### src/rtl/axioma_regpair_pkg.sv
// rtl/axioma_regpair_pkg.sv - shared op codes, states, pair indices and SREG flag positions
package axioma_regpair_pkg;

    typedef enum logic [1:0] {
        OP_MOVW = 2'b00,
        OP_ADIW = 2'b01,
        OP_SBIW = 2'b10,
        OP_WR16 = 2'b11
    } op_e;

    typedef enum logic [2:0] {
        ST_IDLE  = 3'd0,
        ST_READ  = 3'd1,
        ST_WR_LO = 3'd2,
        ST_WR_HI = 3'd3,
        ST_ERR   = 3'd4
    } state_e;

    localparam logic [3:0] X_PAIR = 4'd13;
    localparam logic [3:0] Y_PAIR = 4'd14;
    localparam logic [3:0] Z_PAIR = 4'd15;

    // Bit positions inside sreg_flags = {S,V,N,Z,C}
    localparam int FLAG_C = 0;
    localparam int FLAG_Z = 1;
    localparam int FLAG_N = 2;
    localparam int FLAG_V = 3;
    localparam int FLAG_S = 4;

    function automatic logic is_arith(input op_e op);
        return (op == OP_ADIW) || (op == OP_SBIW);
    endfunction

endpackage

### src/rtl/axioma_regpair_alu.sv
// rtl/axioma_regpair_alu.sv - 16-bit add/sub of a 6-bit constant with S/V/N/Z/C generation
module axioma_regpair_alu
    import axioma_regpair_pkg::*;
(
    input  logic [15:0] pair_i,
    input  logic [5:0]  k_i,
    input  logic        sub_i,
    output logic [15:0] res_o,
    output logic [4:0]  flags_o
);

    logic rh7;
    logic r15;

    always_comb begin
        res_o   = sub_i ? (pair_i - {10'd0, k_i}) : (pair_i + {10'd0, k_i});
        rh7     = pair_i[15];
        r15     = res_o[15];
        flags_o = '0;
        // Only the top bits matter since K never reaches bit 15
        flags_o[FLAG_C] = sub_i ? (r15 & ~rh7) : (~r15 & rh7);
        flags_o[FLAG_V] = sub_i ? (rh7 & ~r15) : (~rh7 & r15);
        flags_o[FLAG_N] = r15;
        flags_o[FLAG_Z] = (res_o == 16'd0);
        flags_o[FLAG_S] = r15 ^ flags_o[FLAG_V];
    end

endmodule

### src/rtl/axioma_regpair_seq.sv
// rtl/axioma_regpair_seq.sv - register-pair sequencer (MOVW/ADIW/SBIW/WR16); AXIOMA_REGPAIR_PTR_EN enables X/Y/Z pointer writes
module axioma_regpair_seq
    import axioma_regpair_pkg::*;
#(
    parameter int ADIW_MIN_PAIR = 12
) (
    input  logic        clk,
    input  logic        reset,
    input  logic        cmd_valid,
    output logic        cmd_ready,
    input  logic [1:0]  cmd_op,
    input  logic [3:0]  cmd_dst,
    input  logic [3:0]  cmd_src,
    input  logic [15:0] cmd_imm,
    output logic [4:0]  rs1_addr,
    input  logic [7:0]  rs1_data,
    output logic [4:0]  rs2_addr,
    input  logic [7:0]  rs2_data,
    output logic [4:0]  rd_addr,
    output logic [7:0]  rd_data,
    output logic        rd_write_en,
    output logic [15:0] ptr_data,
    output logic        x_write_en,
    output logic        y_write_en,
    output logic        z_write_en,
    output logic        busy,
    output logic        done,
    output logic        err,
    output logic [4:0]  sreg_flags,
    output logic        flags_valid
);

    localparam logic [3:0] MIN_PAIR = 4'(ADIW_MIN_PAIR);

    state_e      state_q, state_d;
    op_e         op_q, op_d;
    logic [3:0]  dst_q, dst_d;
    logic [3:0]  src_q, src_d;
    logic [5:0]  k_q, k_d;
    logic [15:0] res_q, res_d;
    logic [4:0]  pflags_q, pflags_d;
    logic [4:0]  sreg_q, sreg_d;

    logic [3:0]  rd_pair;
    logic        ptr_hit;
    logic [15:0] alu_res;
    logic [4:0]  alu_flags;

    axioma_regpair_alu u_alu (
        .pair_i  ({rs2_data, rs1_data}),
        .k_i     (k_q),
        .sub_i   (op_q == OP_SBIW),
        .res_o   (alu_res),
        .flags_o (alu_flags)
    );

`ifdef AXIOMA_REGPAIR_PTR_EN
    assign ptr_hit = (dst_q >= X_PAIR);
`else
    assign ptr_hit = 1'b0;
`endif

    assign cmd_ready = (state_q == ST_IDLE) && !reset;
    assign busy      = (state_q != ST_IDLE);
    assign rd_pair   = (op_q == OP_MOVW) ? src_q : dst_q;

    always_ff @(posedge clk or posedge reset) begin
        if (reset) begin
            state_q  <= ST_IDLE;
            op_q     <= OP_MOVW;
            dst_q    <= '0;
            src_q    <= '0;
            k_q      <= '0;
            res_q    <= '0;
            pflags_q <= '0;
            sreg_q   <= '0;
        end else begin
            state_q  <= state_d;
            op_q     <= op_d;
            dst_q    <= dst_d;
            src_q    <= src_d;
            k_q      <= k_d;
            res_q    <= res_d;
            pflags_q <= pflags_d;
            sreg_q   <= sreg_d;
        end
    end

    always_comb begin
        state_d     = state_q;
        op_d        = op_q;
        dst_d       = dst_q;
        src_d       = src_q;
        k_d         = k_q;
        res_d       = res_q;
        pflags_d    = pflags_q;
        sreg_d      = sreg_q;
        rs1_addr    = '0;
        rs2_addr    = '0;
        rd_addr     = '0;
        rd_data     = '0;
        rd_write_en = 1'b0;
        ptr_data    = '0;
        x_write_en  = 1'b0;
        y_write_en  = 1'b0;
        z_write_en  = 1'b0;
        done        = 1'b0;
        err         = 1'b0;
        flags_valid = 1'b0;
        sreg_flags  = sreg_q;

        case (state_q)
            ST_IDLE: begin
                if (cmd_valid && cmd_ready) begin
                    op_d  = op_e'(cmd_op);
                    dst_d = cmd_dst;
                    src_d = cmd_src;
                    k_d   = cmd_imm[5:0];
                    if (is_arith(op_e'(cmd_op)) && (cmd_dst < MIN_PAIR)) begin
                        state_d = ST_ERR;
                    end else if (op_e'(cmd_op) == OP_WR16) begin
                        res_d   = cmd_imm;
                        state_d = ST_WR_LO;
                    end else begin
                        state_d = ST_READ;
                    end
                end
            end
            ST_READ: begin
                rs1_addr = {rd_pair, 1'b0};
                rs2_addr = {rd_pair, 1'b1};
                res_d    = (op_q == OP_MOVW) ? {rs2_data, rs1_data} : alu_res;
                pflags_d = alu_flags;
                state_d  = ST_WR_LO;
            end
            ST_WR_LO: begin
                if (ptr_hit) begin
                    // Whole pair goes out through the pointer port in one cycle
                    ptr_data   = res_q;
                    x_write_en = (dst_q == X_PAIR);
                    y_write_en = (dst_q == Y_PAIR);
                    z_write_en = (dst_q == Z_PAIR);
                    done       = 1'b1;
                    if (is_arith(op_q)) begin
                        flags_valid = 1'b1;
                        sreg_flags  = pflags_q;
                        sreg_d      = pflags_q;
                    end
                    state_d = ST_IDLE;
                end else begin
                    rd_write_en = 1'b1;
                    rd_addr     = {dst_q, 1'b0};
                    rd_data     = res_q[7:0];
                    state_d     = ST_WR_HI;
                end
            end
            ST_WR_HI: begin
                rd_write_en = 1'b1;
                rd_addr     = {dst_q, 1'b1};
                rd_data     = res_q[15:8];
                done        = 1'b1;
                if (is_arith(op_q)) begin
                    flags_valid = 1'b1;
                    sreg_flags  = pflags_q;
                    sreg_d      = pflags_q;
                end
                state_d = ST_IDLE;
            end
            ST_ERR: begin
                err     = 1'b1;
                state_d = ST_IDLE;
            end
            default: state_d = ST_IDLE;
        endcase
    end

endmodule

### config.mk
export PLATFORM = ihp-sg13g2
export DESIGN_NAME = axioma_regpair_seq
export DESIGN_NICKNAME = d
export VERILOG_FILES = /design/src/rtl/axioma_regpair_pkg.sv /design/src/rtl/axioma_regpair_alu.sv /design/src/rtl/axioma_regpair_seq.sv
export SDC_FILE = /design/constraint.sdc
export NUM_CORES = 1
export LEC_CHECK = 0
export BUFFER_PORTS_ARGS = -buffer_cell sg13g2_buf_2
export CORE_ASPECT_RATIO = 1.75
export CORE_MARGIN = 30
export CORE_UTILIZATION = 30
export CTS_CLUSTER_DIAMETER = 30
export DETAILED_ROUTE_END_ITERATION = 10
export HOLD_SLACK_MARGIN = 0.08
export PLACE_DENSITY = 0.52
export SLEW_MARGIN = 10
export SYNTH_ARGS = -nofsm -noshare
export SYNTH_HDL_FRONTEND = slang
export SYNTH_SLANG_ARGS = --single-unit
export TNS_END_PERCENT = 50
### constraint.sdc
create_clock -name clk -period 2.2 [get_ports clk]
set_input_delay 0.22 -clock clk [delete_from_list [all_inputs] [get_ports clk]]
set_output_delay 0.22 -clock clk [all_outputs]
set_load 0.005 [all_outputs]
### ihp-sg13g2_excerpts/config.mk
# Some lines of ihp-sg13g2/config.mk
# The design's config.mk overrides what is set with ?=.
export DONT_USE_CELLS += \
sg13g2_lgcp_1 \
sg13g2_sighold \
sg13g2_slgcp_1 \
sg13g2_dfrbp_2
export MIN_ROUTING_LAYER    ?= Metal2
export MAX_ROUTING_LAYER    ?= Metal5
### ihp-sg13g2_excerpts/tech.lef
# Some lines of ihp-sg13g2/lef/sg13g2_tech.lef
LAYER Metal1
  TYPE ROUTING ;
  DIRECTION HORIZONTAL ;
  PITCH 0.42 ;
  WIDTH 0.16 ;
END Metal1
LAYER Metal2
  TYPE ROUTING ;
  DIRECTION VERTICAL ;
  PITCH 0.48 ;
  WIDTH 0.20 ;
END Metal2
LAYER Metal3
  TYPE ROUTING ;
  DIRECTION HORIZONTAL ;
  PITCH 0.42 ;
  WIDTH 0.20 ;
END Metal3
LAYER Metal4
  TYPE ROUTING ;
  DIRECTION VERTICAL ;
  PITCH 0.48 ;
  WIDTH 0.20 ;
END Metal4
LAYER Metal5
  TYPE ROUTING ;
  DIRECTION HORIZONTAL ;
  PITCH 0.42 ;
  WIDTH 0.20 ;
END Metal5
# Some lines of ihp-sg13g2/lef/sg13g2_stdcell.lef
SITE CoreSite
  CLASS CORE ;
  SIZE 0.48 BY 3.78 ;
END CoreSite
### ihp-sg13g2_excerpts/setRC.tcl
# Some lines of ihp-sg13g2/setRC.tcl
# Resistance in kohm and capacitance in pF, per um of wire. Final timing uses extracted values instead.
set_layer_rc -layer Metal2 -resistance 2.53519E-03 -capacitance 1.69121E-04
set_layer_rc -layer Metal3 -resistance 1.54329E-03 -capacitance 1.82832E-04
set_layer_rc -layer Metal4 -resistance 6.31424E-04 -capacitance 1.66454E-04
set_layer_rc -layer Metal5 -resistance 6.84051E-04 -capacitance 8.57431E-05
set_wire_rc -signal -resistance 2.07259E-03 -capacitance 1.73072E-04
set_wire_rc -clock -resistance 2.48603E-03 -capacitance 1.44812E-04
### ihp-sg13g2_excerpts/cells.lib
/* Parts of the Liberty data used for synthesis and timing (excerpt, values as in the source). It
   holds, for a selection of cell families, the type with the most instances after synthesis of the
   first run. It also covers part of the worst setup path after layout of the first run. Delay
   tables are given for some arcs of that path, cut to the rows and columns near its slews and
   loads. Of an arc's conditions, only those that set its delay on the path are kept. The other
   tables are samples, cut to their first index points. Everything else is left out. */
/* ihp-sg13g2/lib/sg13g2_stdcell_typ_1p20V_25C.lib */
library (sg13g2_stdcell_typ_1p20V_25C) {
  delay_model : table_lookup;
  capacitive_load_unit (1,pf);
  leakage_power_unit : "1pW";
  time_unit : "1ns";
  voltage_unit : "1V";
  input_threshold_pct_fall : 50;
  input_threshold_pct_rise : 50;
  nom_temperature : 25;
  nom_voltage : 1.2;
  output_threshold_pct_fall : 50;
  output_threshold_pct_rise : 50;
  slew_lower_threshold_pct_fall : 20;
  slew_lower_threshold_pct_rise : 20;
  slew_upper_threshold_pct_fall : 80;
  slew_upper_threshold_pct_rise : 80;
  operating_conditions (sg13g2_stdcell_typ_1p20V_25C) {
    process : 1;
    temperature : 25;
    voltage : 1.2;
  }
  power_lut_template (POWER_7x7ds1) {
    variable_1 : input_transition_time;
    variable_2 : total_output_net_capacitance;
  }
  lu_table_template (TIMING_DELAY_7x7ds1) {
    variable_1 : input_net_transition;
    variable_2 : total_output_net_capacitance;
  }
  power_lut_template (passive_POWER_7x1ds1) {
    variable_1 : input_transition_time;
  }
  cell (sg13g2_buf_1) {
    area : 7.2576;
    cell_leakage_power : 110.317;
    pin (X) {
      direction : "output";
      function : "A";
      max_capacitance : 0.3;
    }
    pin (A) {
      direction : "input";
      capacitance : 0.00226339;
    }
  }
  cell (sg13g2_dfrbpq_1) {
    area : 48.9888;
    cell_leakage_power : 510.516;
    pin (Q) {
      direction : "output";
      function : "IQ";
      max_capacitance : 0.3;
      timing () {
        related_pin : "CLK";
        timing_sense : non_unate;
        timing_type : rising_edge;
        cell_rise (TIMING_DELAY_7x7ds1) {
          index_1 ("0.0186, 0.0966");
          index_2 ("0.001, 0.0234, 0.039");
          values ( \
            "0.156312, 0.221556, 0.264872", \
            "0.193883, 0.259702, 0.303134" \
          );
        }
      }
    }
    pin (CLK) {
      direction : "input";
      capacitance : 0.00276968;
      internal_power () {
        rise_power (passive_POWER_7x1ds1) {
          index_1 ("0.0186, 0.0966, 0.174");
          values ( \
            "0.0110468, 0.0106605, 0.0106869" \
          );
        }
      }
    }
    pin (D) {
      direction : "input";
      capacitance : 0.00141962;
    }
    pin (RESET_B) {
      direction : "input";
      capacitance : 0.00508666;
    }
    ff (IQ,IQN) {
      clear : "RESET_B'";
      clocked_on : "CLK";
      next_state : "D";
    }
  }
  cell (sg13g2_mux2_1) {
    area : 18.144;
    cell_leakage_power : 246.339;
    pin (X) {
      direction : "output";
      function : "(!S*A0)+(S*A1)";
      max_capacitance : 0.3;
      internal_power () {
        related_pin : "S";
        rise_power (POWER_7x7ds1) {
          index_1 ("0.0186, 0.0966");
          index_2 ("0.001, 0.0234, 0.039");
          values ( \
            "0.00907677, 0.00945737, 0.00948487", \
            "0.00898543, 0.00934673, 0.00940513" \
          );
        }
      }
    }
    pin (A0) {
      direction : "input";
      capacitance : 0.00278055;
    }
    pin (A1) {
      direction : "input";
      capacitance : 0.00288461;
    }
    pin (S) {
      direction : "input";
      capacitance : 0.00505031;
    }
  }
  cell (sg13g2_nand2_1) {
    area : 7.2576;
    cell_leakage_power : 81.2456;
    pin (Y) {
      direction : "output";
      function : "!(A*B)";
      max_capacitance : 0.3;
    }
    pin (A) {
      direction : "input";
      capacitance : 0.00288593;
    }
    pin (B) {
      direction : "input";
      capacitance : 0.00297812;
    }
  }
  cell (sg13g2_nand3b_1) {
    area : 12.7008;
    pin (Y) {
      direction : "output";
      function : "!(!A_N*B*C)";
      max_capacitance : 0.3;
      timing () {
        related_pin : "A_N";
        timing_sense : positive_unate;
        timing_type : combinational;
        cell_rise (TIMING_DELAY_7x7ds1) {
          index_1 ("0.0966, 0.174");
          index_2 ("0.001, 0.0234");
          values ( \
            "0.088347, 0.153572", \
            "0.109583, 0.17525" \
          );
        }
      }
    }
    pin (A_N) {
      direction : "input";
      capacitance : 0.00222256;
    }
    pin (B) {
      direction : "input";
      capacitance : 0.00297309;
    }
    pin (C) {
      direction : "input";
      capacitance : 0.00298984;
    }
  }
  cell (sg13g2_o21ai_1) {
    area : 9.072;
    cell_leakage_power : 126.64;
    pin (Y) {
      direction : "output";
      function : "!((A1+A2)*B1)";
      max_capacitance : 0.3;
      timing () {
        related_pin : "A1";
        timing_sense : negative_unate;
        timing_type : combinational;
        cell_fall (TIMING_DELAY_7x7ds1) {
          index_1 ("0.0186, 0.0966, 0.174");
          index_2 ("0.001, 0.0234, 0.039");
          values ( \
            "0.0463427, 0.141384, 0.206096", \
            "0.0732122, 0.176555, 0.241735", \
            "0.089886, 0.206298, 0.274053" \
          );
        }
      }
    }
    pin (A1) {
      direction : "input";
      capacitance : 0.00337155;
    }
    pin (A2) {
      direction : "input";
      capacitance : 0.0033406;
    }
    pin (B1) {
      direction : "input";
      capacitance : 0.00320963;
    }
  }
  cell (sg13g2_or2_1) {
    area : 9.072;
    pin (X) {
      direction : "output";
      function : "(A+B)";
      max_capacitance : 0.3;
      timing () {
        related_pin : "A";
        timing_sense : positive_unate;
        timing_type : combinational;
        cell_fall (TIMING_DELAY_7x7ds1) {
          index_1 ("0.0186, 0.0966");
          index_2 ("0.0234, 0.039, 0.0648");
          values ( \
            "0.157376, 0.193404, 0.251186", \
            "0.187558, 0.223618, 0.281505" \
          );
        }
      }
    }
    pin (A) {
      direction : "input";
      capacitance : 0.00246875;
    }
    pin (B) {
      direction : "input";
      capacitance : 0.00229712;
    }
  }
  cell (sg13g2_xor2_1) {
    area : 14.5152;
    pin (X) {
      direction : "output";
      function : "(A^B)";
      max_capacitance : 0.3;
      timing () {
        related_pin : "B";
        timing_sense : positive_unate;
        timing_type : combinational;
        when : "!A";
        cell_fall (TIMING_DELAY_7x7ds1) {
          index_1 ("0.0186, 0.0966, 0.174");
          index_2 ("0.001, 0.0234, 0.039");
          values ( \
            "0.0809645, 0.141876, 0.177067", \
            "0.112178, 0.174534, 0.210026", \
            "0.133433, 0.197358, 0.233275" \
          );
        }
      }
    }
    pin (A) {
      direction : "input";
      capacitance : 0.00574527;
    }
    pin (B) {
      direction : "input";
      capacitance : 0.00513561;
    }
  }
}
# == After elaboration in Yosys (flattened, before gate mapping) ==
# Index checks and enable logic that the tools add are counted.
# word_totals
register_bits,45
input_bits,45
out_inout_bits,53
wordCells,66
# classes
n_addsub,2
magnitude_cmp,1
n_eq_ne,12
n_mux,24
n_bitwise,5
n_reduce_logical,14
# op_table
op,count
16-bit 2-to-1 mux,5
16-bit one-hot mux with 2 select lines,1
5-bit 2-to-1 mux,4
16-bit by 6-bit adder with 16-bit output,1
16-bit logical NOT,1
8-bit one-hot mux with 2 select lines,1
16-bit by 6-bit subtractor with 16-bit output,1
5-bit one-hot mux with 2 select lines,1
3-bit one-hot mux with 3 select lines,1
1-bit 2-to-1 mux,7
2-bit equality test (second input constant),3
3-bit by 2-bit equality test with 1-bit output (second input constant),2
3-bit 2-to-1 mux,2
2-bit by 1-bit equality test with 1-bit output (second input constant),2
4-bit less-than comparator (second input constant),1
4-bit 2-to-1 mux,1
2-bit by 1-bit inequality test with 1-bit output (second input constant),2
4-bit AND reduction,1
3-bit by 1-bit equality test with 1-bit output (second input constant),1
3-bit equality test (second input constant),1
1-bit logical AND,3
3-bit logical NOT,1
3-bit nonzero test,1
1-bit AND,2
10 further kinds,12

# == Logic depth before layout (Yosys ltp) ==
# Gate-level depths: netlist of the first run.
# logic_depth
word_depth,6
ltp_mapped,14
ltp_nobuf,10

# == Cells and area by module ==
# Synthesis of the first run repeated with hierarchy kept, for this count alone.
# unflattened
cells_unflattened,486
area_unflattened_um2,6859.5
# modules_own_cells
module,n_inst,cells_each,area_per_inst_um2,seq_area_each_um2
axioma_regpair_seq,1,264,4506.4,2204.5
axioma_regpair_alu,1,222,2353.0,0.0

# == Worst setup path after synthesis of the first run ==
# Ideal clock, no wire load.
# synth_timing
path_kind,flip-flop to flip-flop
startpoint,register k_q[1]
endpoint,register pflags_q[1]
setup_ns,0.127
t_arrival_ns,1.769
required_time_ns,2.073
path_slack_ns,0.304
stages_incl_launch_ff,14
n_path_buf,3
synth_period_minus_slack_ns,1.896
path_cell_list,dfrbpq_1 > buf_8 > or4_1 > buf_4 > and4_1 > nor4_2 > nand3_1 > a22oi_1 > or2_1 > buf_4 > mux2_2 > xnor2_1 > or4_1 > o21ai_1
# synth_between
elab_chain_cells,3
word_cells_on_any_way,4
classes_between,add/sub (2); mux (1); reduce/logical (1)
# synth_lines
element,line_no,rtl
"start, declared",axioma_regpair_seq.sv:39,"logic [5:0] k_q, k_d;"
"start signal, assigned",axioma_regpair_seq.sv:82,k_q <= k_d;
16-bit by 6-bit adder with 16-bit output / 16-bit by 6-bit subtractor with 16-bit output (equally long branches),axioma_regpair_alu.sv:16,"res_o = sub_i ? (pair_i - {10'd0, k_i}) : (pair_i + {10'd0, k_i});"
16-bit 2-to-1 mux (*),axioma_regpair_alu.sv:16,
16-bit logical NOT (*),axioma_regpair_alu.sv:24,flags_o[FLAG_Z] = (res_o == 16'd0);
"end signal, assigned",axioma_regpair_seq.sv:84,pflags_q <= pflags_d;
"end, declared",axioma_regpair_seq.sv:41,"logic [4:0] pflags_q, pflags_d;"
# Every way passes the cells marked *; elsewhere a longest branch is shown, timed or not.
# A chain may end at the register's enable or synchronous reset.

# == Worst setup path after layout of the first run ==
# layout_timing
startpoint,register op_q[0]
endpoint,register res_q[10]
# layout_between
elab_chain_cells,4
word_cells_on_any_way,5
classes_between,eq/ne (1); mux (3); reduce/logical (1)
# layout_lines
element,line_no,rtl
"start, declared",axioma_regpair_seq.sv:36,"op_e op_q, op_d;"
"start signal, assigned",axioma_regpair_seq.sv:79,op_q <= op_d;
2-bit equality test,axioma_regpair_seq.sv:52,".sub_i (op_q == OP_SBIW),"
16-bit 2-to-1 mux,axioma_regpair_alu.sv:16,
16-bit 2-to-1 mux (*),axioma_regpair_seq.sv:132,"res_d = (op_q == OP_MOVW) ? {rs2_data, rs1_data} : alu_res;"
16-bit one-hot mux with 2 select lines (*),axioma_regpair_seq.sv:112,case (state_q)
"end signal, assigned",axioma_regpair_seq.sv:83,res_q <= res_d;
"end, declared",axioma_regpair_seq.sv:40,"logic [15:0] res_q, res_d;"
# Marked as above.

# == Cells and area after synthesis of the first run, for the excerpt's cell types ==
# synth_cell_usage
cell_type,count,area_um2
nand2_1,55,399.2
buf_1,51,370.1
dfrbpq_1,45,2204.5
mux2_1,38,689.5
o21ai_1,38,344.7
xor2_1,10,145.2
or2_1,7,63.5
nand3b_1,4,50.8
types not in the excerpt (27),189,1937.6
all cells,437,6205.1

# == Cell delays on the worst setup path of the routed design of the first run ==
# With extracted wires. A load is pins plus wire; the timer also models wire resistance, so a delay can differ from the table's value at that load.
# layout_launch
path_kind,flip-flop to flip-flop
launch_clk_at_ns,0.1764
# layout_path_arcs
cell_type,arc,edge_in_out,wire_delay_in_ns,input_transition_ns,fanout,output_load_pF,arc_delay_ns
dfrbpq_1,CLK to Q,rise to rise,0.0000,0.0299,3,0.0186,0.2130
buf_1,A to X,rise to rise,0.0003,0.0833,8,0.0379,0.1836
nand3b_1,A_N to Y,rise to rise,0.0003,0.1598,1,0.0036,0.1134
a21o_1,A2 to X,rise to rise,0.0000,0.0529,2,0.0079,0.1210
nand3_1,B to Y,rise to fall,0.0001,0.0460,3,0.0157,0.1533
o21ai_1,A2 to Y,fall to rise,0.0002,0.1496,1,0.0056,0.1374
a22oi_1,A1 to Y,rise to fall,0.0001,0.1065,2,0.0096,0.1200
or2_1,A to X,fall to fall,0.0002,0.0893,6,0.0313,0.2027
buf_1,A to X,fall to fall,0.0002,0.1082,6,0.0264,0.1519
nor4_1,B to Y,fall to rise,0.0003,0.0882,1,0.0048,0.1786
o21ai_1,A1 to Y,rise to fall,0.0000,0.1493,1,0.0062,0.1106
xor2_1,B to X,fall to fall,0.0001,0.0820,1,0.0050,0.1173
o21ai_1,A2 to Y,fall to rise,0.0000,0.0616,1,0.0022,0.0836
# layout_path_end
t_arrival_ns,2.0648
required_time_ns,2.2488
path_slack_ns,0.1840

==> results of run 1 <==
timing repair:
action	in CTS	in global routing
hold buffers	0	0
endpoints found under the hold margin	0	0
resized for setup	0	3
endpoints found under the setup margin	0	5
setup buffers	0	3
worst max path at each step:
stage,from,to,slack [ps],cells past startpoint
2_1_floorplan,k_q[1],pflags_q[1],300,13
3_3_place_gp,op_q[1],pflags_q[1],110,10
3_5_place_dp,op_q[1],pflags_q[1],80,10
4_1_cts,op_q[1],pflags_q[1],70,10
5_1_grt,op_q[0],res_q[10],4,12
6_report,op_q[0],res_q[10],180,12
cell type report:
type / count / area (um2) / share of cell area (%)
repair buffers: 122 / 1029 / 14.45
flip-flops and latches: 45 / 2205 / 30.97
clock inverters: 3 / 16.33 / 0.2294
inverters: 15 / 81.65 / 1.147
multi-input cells: 316 / 3429 / 48.18
tie cells: 20 / 145.2 / 2.039
clock buffers: 9 / 212.3 / 2.982
sequential cells by signal, summed over array words and instances, names as in the netlist:
signal and count:
res_q 16, k_q 6, pflags_q 5, sreg_q 5
dst_q 4, src_q 4, state_q 3, op_q 2
per-layer routing:
metal / global-route usage, % / vias to the layer above / part of all wire [%]
Metal3: 7.836 / 60 / 45
Metal2: 13.96 / 1455 / 53
Metal1: - / 1668 / -
Metal4: 0 / 0 / 2.1
Metal5: 0 / - / 0
power by group through the flow:
stage          sequential (mW)  clock (mW)  combinational (mW)
3_3_place_gp              1.75           0                2.13
4_1_cts                   1.75       0.528                2.16
3_5_place_dp              1.76           0                2.14
2_1_floorplan             1.68           0                1.66
5_1_grt                   1.78       0.557                2.44
6_report                  1.75       0.520                2.18
cells by family after synthesis:
logic type,count (synthesis),share of synthesized area [%]
buf+inv,75,9.240
xor+xnor,30,7.018
other cells,1,0.1170
simple gates,164,23.71
mux,39,11.43
flops,45,35.53
compound gates,83,12.95
worst max-delay path, cell delays in order (launching register included):
cell	delay, ps
dfrbpq_1	210
buf_1	180
nand3b_1	110
a21o_1	120
nand3_1	150
o21ai_1	140
a22oi_1	120
or2_1	200
buf_1	150
nor4_1	180
o21ai_1	110
xor2_1	120
o21ai_1	80
metrics by stage:
step	instance area, um2	power, mW
global placement	6855	3.876
finish	7118	4.446
global route	7118	4.779
CTS	7083	4.439
floorplan	6343	3.339
detailed placement	6855	3.904
cells in the final DEF (no fill, tap or decap), types with 2 or more instances in the layout:
cell / count
a21o_1: 6
a21oi_1: 31
a221oi_1: 4
a22oi_1: 4
and2_1: 11
and3_1: 3
and4_1: 4
buf_1: 43
buf_2: 79
buf_8: 9
dfrbpq_1: 45
inv_1: 18
mux2_1: 38
nand2_1: 55
nand2b_1: 7
nand2b_2: 2
nand3_1: 14
nand3b_1: 4
nand4_1: 2
nor2_1: 22
nor2_2: 2
nor3_1: 14
nor4_1: 8
o21ai_1: 38
or2_1: 7
or3_1: 2
or4_1: 4
tielo: 20
xnor2_1: 20
xor2_1: 10
==> results.md, run 1 <==
- Most used DFF post-synth: dfrbpq_1
- Number of CTS-inserted buffers: 9
- Critical Path Fanout Max: 8
- First-pass GRT wire length: 23,970 um
- Post-DP HPWL: 13,720 um
- Wire length on Metal4: 336 um
- Setup WS post-layout: 184.0 ps
- Iteration-0 DRC Markers: 225
- Num ports: 98
- Clock network power share: 11.7%
- Initial Util: 30.40%
- Initial antenna violation count: 0
- Routed length on Metal3: 7256 um
- Reg-to-Reg Start: op_q[0]
- Clock-pin transition on the worst setup and hold timing paths: 30 ps
- Via density: 6.006
- CP arrival: 2060 ps
- R2r setup slk: 180 ps
- CP Capture Type: flop
- Routed length on Metal2: 8658 um
- Peak supply drop: 5.741 mV
- ANT cells: 0
- Max clock buf depth: 2
- Fin Setup TNS: 0 ps
- Final Hold Fails: 0
- Area of the die: 42,220 um2
- Synthesized flop and latch total: 45
- Largest net degree at the start of global routing: 9
- Comb pwr share: 48.9%
- Area growth, synth to finish: 14.71%
- RSZ-0062 raised after global routing: false
- FF-to-FF path depth: 12
- Cells after Synth: 437
- Routability cong.: 0.5432
- Endpoint, Worst Hold: src_q[2]
- Global Route Usage Sum: 5.271%
- Vias in the first global route: 3,272
- Pwr Density: 624.7 nW/um2
- Yosys warning total: 1
- Most numerous cell in the Yosys netlist: nand2_1
- Post-route insts no fill: 530
- Avg Inst Size Synth: 14.20 um2
- Critical path startpoint category: flop
- Routed len/inst: 30.66 um
- Unique cell type count in the Yosys netlist: 35
- Final setup viols: 0
- Rows: 50
- Root Driver: buf_8
- Place WS: 76.64 ps
- Hold Path Stages: 2
- H-tree levels: 3
- Post-layout util: 34.87%
- Synth top area cells: dfrbpq_1 (36%), mux2_1 (11%), nand2_1 (6.4%)
- Static Leakage: 850.1 nW
- Routed WL: 16,250 um
- # Taps: 0
- DP Cell Count: 515
- Critical hold path startpoint: cmd_src[2]
- Max-fanout violation count: 0
- Reg power frac: 39.4%
- Post-synth top area share: 35.53%
- Clk_skew: 4.359 ps
- Hold WS: 235.7 ps
- Post-DRT Antenna Nets: 0
- Final Max Slew Viols: 0
- Core Footprint: 20,410 um2
- Die height: 250.3 um
- Worst Path Required: 2250 ps
- Die W: 168.7 um
- Sequential fraction of the synthesis area: 35.53%
- Drt first pass iters: 4
- Cell taking the most area after synthesis: dfrbpq_1
- Max Cap Viol: 0
- Slew HR: 89.82%
- Port Buffers: 77
- Pin slew with the least headroom to its limit: 255.2 ps
- Reg2reg end: res_q[10]
- Outcome: finished, final reports clean
- Fmax achieved: 0.4960 GHz
- Final Critical Period: 2016 ps
- Critical path class: reg2reg
- CTS Sinks: 45
- Vias: 3,183
- Fin crit share: 91.64%
- Layout fillers: 1,400
- P_sw: 1.579 mW
- Global route overflow: 0
- TritonCTS clock tree: done
- Clock Latency Late Sink: 180 ps
- Internal Power: 2.867 mW
- DRC Markers: 0
- Cell area after synthesis: 6205 um2
- Synth cell count leaders: nand2_1 (55), buf_1 (51), dfrbpq_1 (45)
- Share of cells above drive strength 1: 18.11%
- Nets@finish: 574
- Hold WC Path Type: in2reg
- Switching share of power: 35.51%
Power figures use the tool's default switching activity.
==> inputs of run 2 (changes only) <==
BUFFER_PORTS_ARGS = unset   (was -buffer_cell sg13g2_buf_2)
DONT_BUFFER_PORTS = 1   (was unset)
PLACE_DENSITY = unset   (was 0.52)
==> run 2 against run 1 <==
Global-route usage shrank 0.43 points. Wire length fell by 6.4%. Critical endpoint is now pflags_q[1]. Final cell count is 16% lower. Sequential power hardly changed. Sequential cell count is the same.
==> results.md, run 2 (synthesis results as in run 1) <==
- Outcome: finished, final reports clean
- Area of the multi-input gates: 3426 um2
- Max clock buf depth: 2
- Via density: 6.624
- Commonest non-fill, non-tap cells in the layout: nand2_1 (55), dfrbpq_1 (45), o21ai_1 (38), mux2_1 (38), buf_1 (33)
- Final Hold Fails: 0
- Routability cong.: 0.5414
- CP arrival: 2040 ps
- Worst Setup SP: op_q[1]
- RSZ-0062 raised after global routing: false
- Die W: 168.7 um
- Share of cells above drive strength 1: 4.505%
- Core Footprint: 20,410 um2
- Routed length on Metal3: 6727 um
- Post-DRT Antenna Nets: 0
- Tot Pwr: 4.212 mW
- Pwr Density: 663.0 nW/um2
- Final Max Slew Viols: 0
- Static Leakage: 892.4 nW
- Worst setup path end: pflags_q[1]
- DRC Markers: 0
- Most frequent CP cell: o21ai_1
- Initial Util: 30.40%
- Leading registers by flop count: res_q: 16 flops, k_q: 6 flops
- FF-to-FF path depth: 12
- H-tree levels: 3
- Area of the die: 42,220 um2
- Reg2reg end: pflags_q[1]
- Max reg flops: 16
- TritonCTS clock tree: done
- Vias: 2,941
- Metal2 usage: 12.60%
- Nets@finish: 488
- First-pass GRT wire length: 21,940 um
- Commonest non-fill, non-tap cell in the layout: nand2_1
- Clk_skew: 3.469 ps
- Clock-pin transition on the worst setup and hold timing paths: 30 ps
- Metal3 Use GR: 7.234%
- Largest net degree at the start of global routing: 11
- CP Cell Sequence: nand2b_1 > buf_1 > a21oi_1 > o21ai_1 > a221oi_1 > o21ai_1 > buf_2 > nand3_1 > a21o_1 > a21oi_1 > or4_1 > o21ai_1
- Global Route Usage Sum: 4.845%
- Worst Path Required: 2250 ps
- Global route overflow: 0
- Place WS: 132.6 ps
- Max Cap Viol: 0
- Die height: 250.3 um
- Slew HR: 76.85%
- Initial antenna violation count: 0
- Fin Setup TNS: 0 ps
- Drt first pass iters: 4
- Wire length on Metal4: 742 um
- Critical Path Fanout Max: 8
- Layout fillers: 1,420
- Metal4 Use GR: 0.1928%
- Vias in the first global route: 2,841
- Peak per-stage delay on the critical path: 280 ps
- Max-fanout violation count: 0
- Pin slew with the least headroom to its limit: 580.3 ps
- Most flop-heavy register: res_q
- Critical path startpoint category: flop
- Iteration-0 DRC Markers: 144
- Routed WL: 15,200 um
- Fmax achieved: 0.5017 GHz
- Number of CTS-inserted buffers: 9
- Post-DP HPWL: 13,090 um
- R2r setup slk: 210 ps
- Cts hold-fix bufs: 0
- ANT cells: 0
- Root Driver: buf_8
- Routed length on Metal2: 7735 um
- Fin crit share: 90.60%
- Post-layout util: 31.12%
- GRT busiest layer: Metal2
- Port Buffers: 0
- Slowest CP cell: a221oi_1
- # Taps: 0
- CTS Sinks: 45
- Rows: 50
- Reg-to-Reg Start: op_q[1]
- Clock Latency Late Sink: 170 ps
- Peak supply drop: 20.13 mV
- CP Capture Type: flop
- Sequential cell area: 2205 um2
- Critical path class: reg2reg
- Hold WC Path Type: in2reg
- Final Critical Period: 1993 ps
- Area growth, synth to finish: 2.368%
- Num ports: 98
- Final setup viols: 0
- Routed len/inst: 34.24 um
- Setup WS post-layout: 206.7 ps
## run 2: cell types whose count changed in the layout (fill, tap and decap cells not counted)
cell | before | now
nand2b_1 | 7 | 8
nand2b_2 | 2 | 1
buf_1 | 43 | 33
or2_1 | 7 | 6
or2_2 | 0 | 1
buf_2 | 79 | 3
## run 2: critical path, delay by kind of cell (launching register included)
family | cells | cell delay, ps
and+or+nand+nor | 3 | 380
DFF | 1 | 250
buffers and inverters | 2 | 270
AOI/OAI and AO/OA | 7 | 970
## run 2: area by class of cell
| cell class | instances | share of cell area [%] |
|---|---|---|
| clock inverters | 3 | 0.2571 |
| multi-input cells | 316 | 53.93 |
| tie cells | 20 | 2.285 |
| repair buffers | 36 | 4.199 |
| clock buffers | 9 | 3.342 |
| inverters | 15 | 1.285 |
| flip-flops and latches | 45 | 34.70 |
## run 2: repair_timing
item / 4_1_cts / 5_1_grt
gates resized for setup: 0 / 2
endpoints found under the hold margin: 0 / 0
setup buffers: 0 / 1
endpoints found under the setup margin: 0 / 4
## run 2: how the worst min path moves through the flow
stage	from	endpoint	slack [ps]	depth (start not counted)
2_1_floorplan	pflags_q[1]	pflags_q[1]	260	2
6_report	cmd_imm[4]	k_q[4]	170	1
4_1_cts	cmd_op[1]	state_q[2]	160	2
3_5_place_dp	pflags_q[4]	pflags_q[4]	280	2
5_1_grt	cmd_imm[0]	k_q[0]	150	1
3_3_place_gp	pflags_q[4]	pflags_q[4]	280	2
## run 2: per-stage QoR
stage               hold WS [ps]  area, um2  std cells
detailed placement         280.9       6109        431
finish                     173.9       6352        444
CTS                        159.2       6338        443
global placement           276.5       6109        431
global route               153.7       6352        444
floorplan                  262.5       6343        456
## run 2: layer usage
metal	up-vias	share of wire (%)
Metal1	1495	-
Metal5	-	0
Metal3	89	44
Metal4	0	4.9
Metal2	1357	51
## run 2: power by group
group	internal [mW]	switching, mW	total, mW
clock	0.305	0.207	0.512
sequential	1.60	0.148	1.74
combinational	0.817	1.14	1.96
total	2.72	1.49	4.21
==> inputs of run 3 (changes only) <==
CTS_CLUSTER_SIZE = 7   (was unset)
REMOVE_ABC_BUFFERS = 1   (was unset)
==> run 3 against run 2 <==
Wire length decreased by 2.7%. Non-clock buffer count increased by 6. Die area unchanged. Final area increased by 0.66%.
==> results.md, run 3 (synthesis results as in run 1) <==
- Outcome: finished, final reports clean
- DRC Markers: 0
- Routability cong.: 0.5421
- Max reg flops: 16
- Max-fanout violation count: 0
- Most flop-heavy register: res_q
- Commonest non-fill, non-tap cell in the layout: nand2_1
- Worst Path Required: 2240 ps
- Die height: 250.3 um
- Largest net degree at the start of global routing: 11
- Hold Path Stages: 2
- Final Critical Period: 2034 ps
- Root Driver: buf_8
- Iteration-0 DRC Markers: 146
- Post-route insts no fill: 450
- Max clock buf depth: 2
- Final setup viols: 0
- Worst setup path end: pflags_q[1]
- Port Buffers: 0
- Fin crit share: 92.43%
- H-tree levels: 3
- Clk_skew: 2.230 ps
- Routed length on Metal3: 6364 um
- R2r setup slk: 170 ps
- Drt first pass iters: 4
- Routed len/inst: 32.87 um
- Clock Latency Late Sink: 170 ps
- Final Hold Fails: 0
- CTS Sinks: 45
- ANT cells: 0
- Tot Pwr: 4.191 mW
- Vias: 3,043
- Critical Path Fanout Max: 8
- Global route overflow: 0
- FF-to-FF path depth: 12
- Num ports: 98
- Initial Util: 30.40%
- Vias in the first global route: 2,898
- Fmax achieved: 0.4917 GHz
- Rows: 50
- RSZ-0062 raised after global routing: true
- Leading registers by flop count: res_q: 16 flops, k_q: 6 flops
- Via density: 6.762
- Core Footprint: 20,410 um2
- DP Cell Count: 434
- Hold WC Path Type: in2reg
- Area growth, synth to finish: 3.041%
- Final Max Slew Viols: 0
- CP Capture Type: flop
- Number of CTS-inserted buffers: 9
- Slew HR: 90.24%
- TritonCTS clock tree: done
- Clock-pin transition on the worst setup and hold timing paths: 30 ps
- Peak supply drop: 5.366 mV
- Routed length on Metal2: 7796 um
- Initial antenna violation count: 0
- Wire length on Metal4: 631 um
- Commonest non-fill, non-tap cells in the layout: nand2_1 (55), dfrbpq_1 (45), buf_1 (40)
- CP arrival: 2070 ps
- Critical path class: reg2reg
- # Taps: 0
- Layout fillers: 1,394
- Pin slew with the least headroom to its limit: 244.8 ps
- Reg2reg end: pflags_q[1]
- Global Route Usage Sum: 4.744%
- Nets@finish: 494
- Static Leakage: 892.6 nW
- Post-DRT Antenna Nets: 0
- Routed WL: 14,790 um
- Die W: 168.7 um
- Post-DP HPWL: 12,780 um
- Share of cells above drive strength 1: 4.000%
- Reg-to-Reg Start: op_q[1]
- First-pass GRT wire length: 21,800 um
- Post-layout util: 31.32%
- Worst Setup SP: op_q[1]
- Cts hold-fix bufs: 0
- Critical path startpoint category: flop
- Pwr Density: 655.4 nW/um2
- Max Cap Viol: 0
- Area of the die: 42,220 um2
- Finished Cell Area: 6394 um2
- Area after DPL: 6127 um2
-- run 3: changes by cell type in the layout (fill, tap and decap cells not counted), sizes merged --
cell  previous run  this run
buf             45        51
-- run 3: cell type report --
class / instances / area, um2 / area share [%]
Clock buffer: 9 / 212.3 / 3.320
Tie cell: 20 / 145.2 / 2.270
Inverter: 15 / 81.65 / 1.277
Multi-Input combinational cell: 316 / 3426 / 53.58
Clock inverter: 3 / 16.33 / 0.2554
Timing Repair Buffer: 42 / 308.4 / 4.824
Sequential cell: 45 / 2205 / 34.48
-- run 3: what timing repair did --
action                                  CTS  global route
resized for setup                         0             1
endpoints found under the setup margin    0             3
setup buffers                             0             4
-- run 3: worst min path at each step --
stage	slack, ps	end	startpoint
3_3_place_gp	270	pflags_q[4]	pflags_q[4]
3_5_place_dp	280	pflags_q[4]	pflags_q[4]
4_1_cts	160	state_q[2]	cmd_op[1]
5_1_grt	160	state_q[2]	cmd_op[1]
6_report	170	state_q[2]	cmd_op[1]
2_1_floorplan	260	pflags_q[1]	pflags_q[1]
-- run 3: report_power, final --
part           total [mW]  switching [mW]  internal, mW
Clock               0.501           0.195         0.304
Combinational        1.94            1.11         0.829
Sequential           1.75           0.157          1.60
-- run 3: stage by stage --
| step | worst slack (ps) | hold WS, ps | setup TNS [ps] |
|---|---|---|---|
| finish | 166.4 | 172.3 | 0 |
| global placement | 146.4 | 272.3 | 0 |
| global route | -4.632 | 155.5 | -4.632 |
| CTS | 48.50 | 161.0 | 0 |
| detailed placement | 63.99 | 276.5 | 0 |
| floorplan | 224.0 | 262.5 | 0 |
-- run 3: critical path: stages, from the launching register on --
cell	delay, ps
dfrbpq_1	260
nand2b_1	110
buf_1	160
and4_1	140
nor4_2	180
nand3_1	110
a22oi_1	180
or2_1	160
buf_1	160
mux2_1	200
nor3_1	90
o21ai_1	80
o21ai_1	80
-- run 3: per-layer routing --
layer	share of wire, %	vias to the layer above	track usage [%]
Metal1	-	1509	-
Metal2	53	1430	12.64
Metal3	43	104	6.905
Metal4	4.3	0	0.1178
Metal5	0	-	0
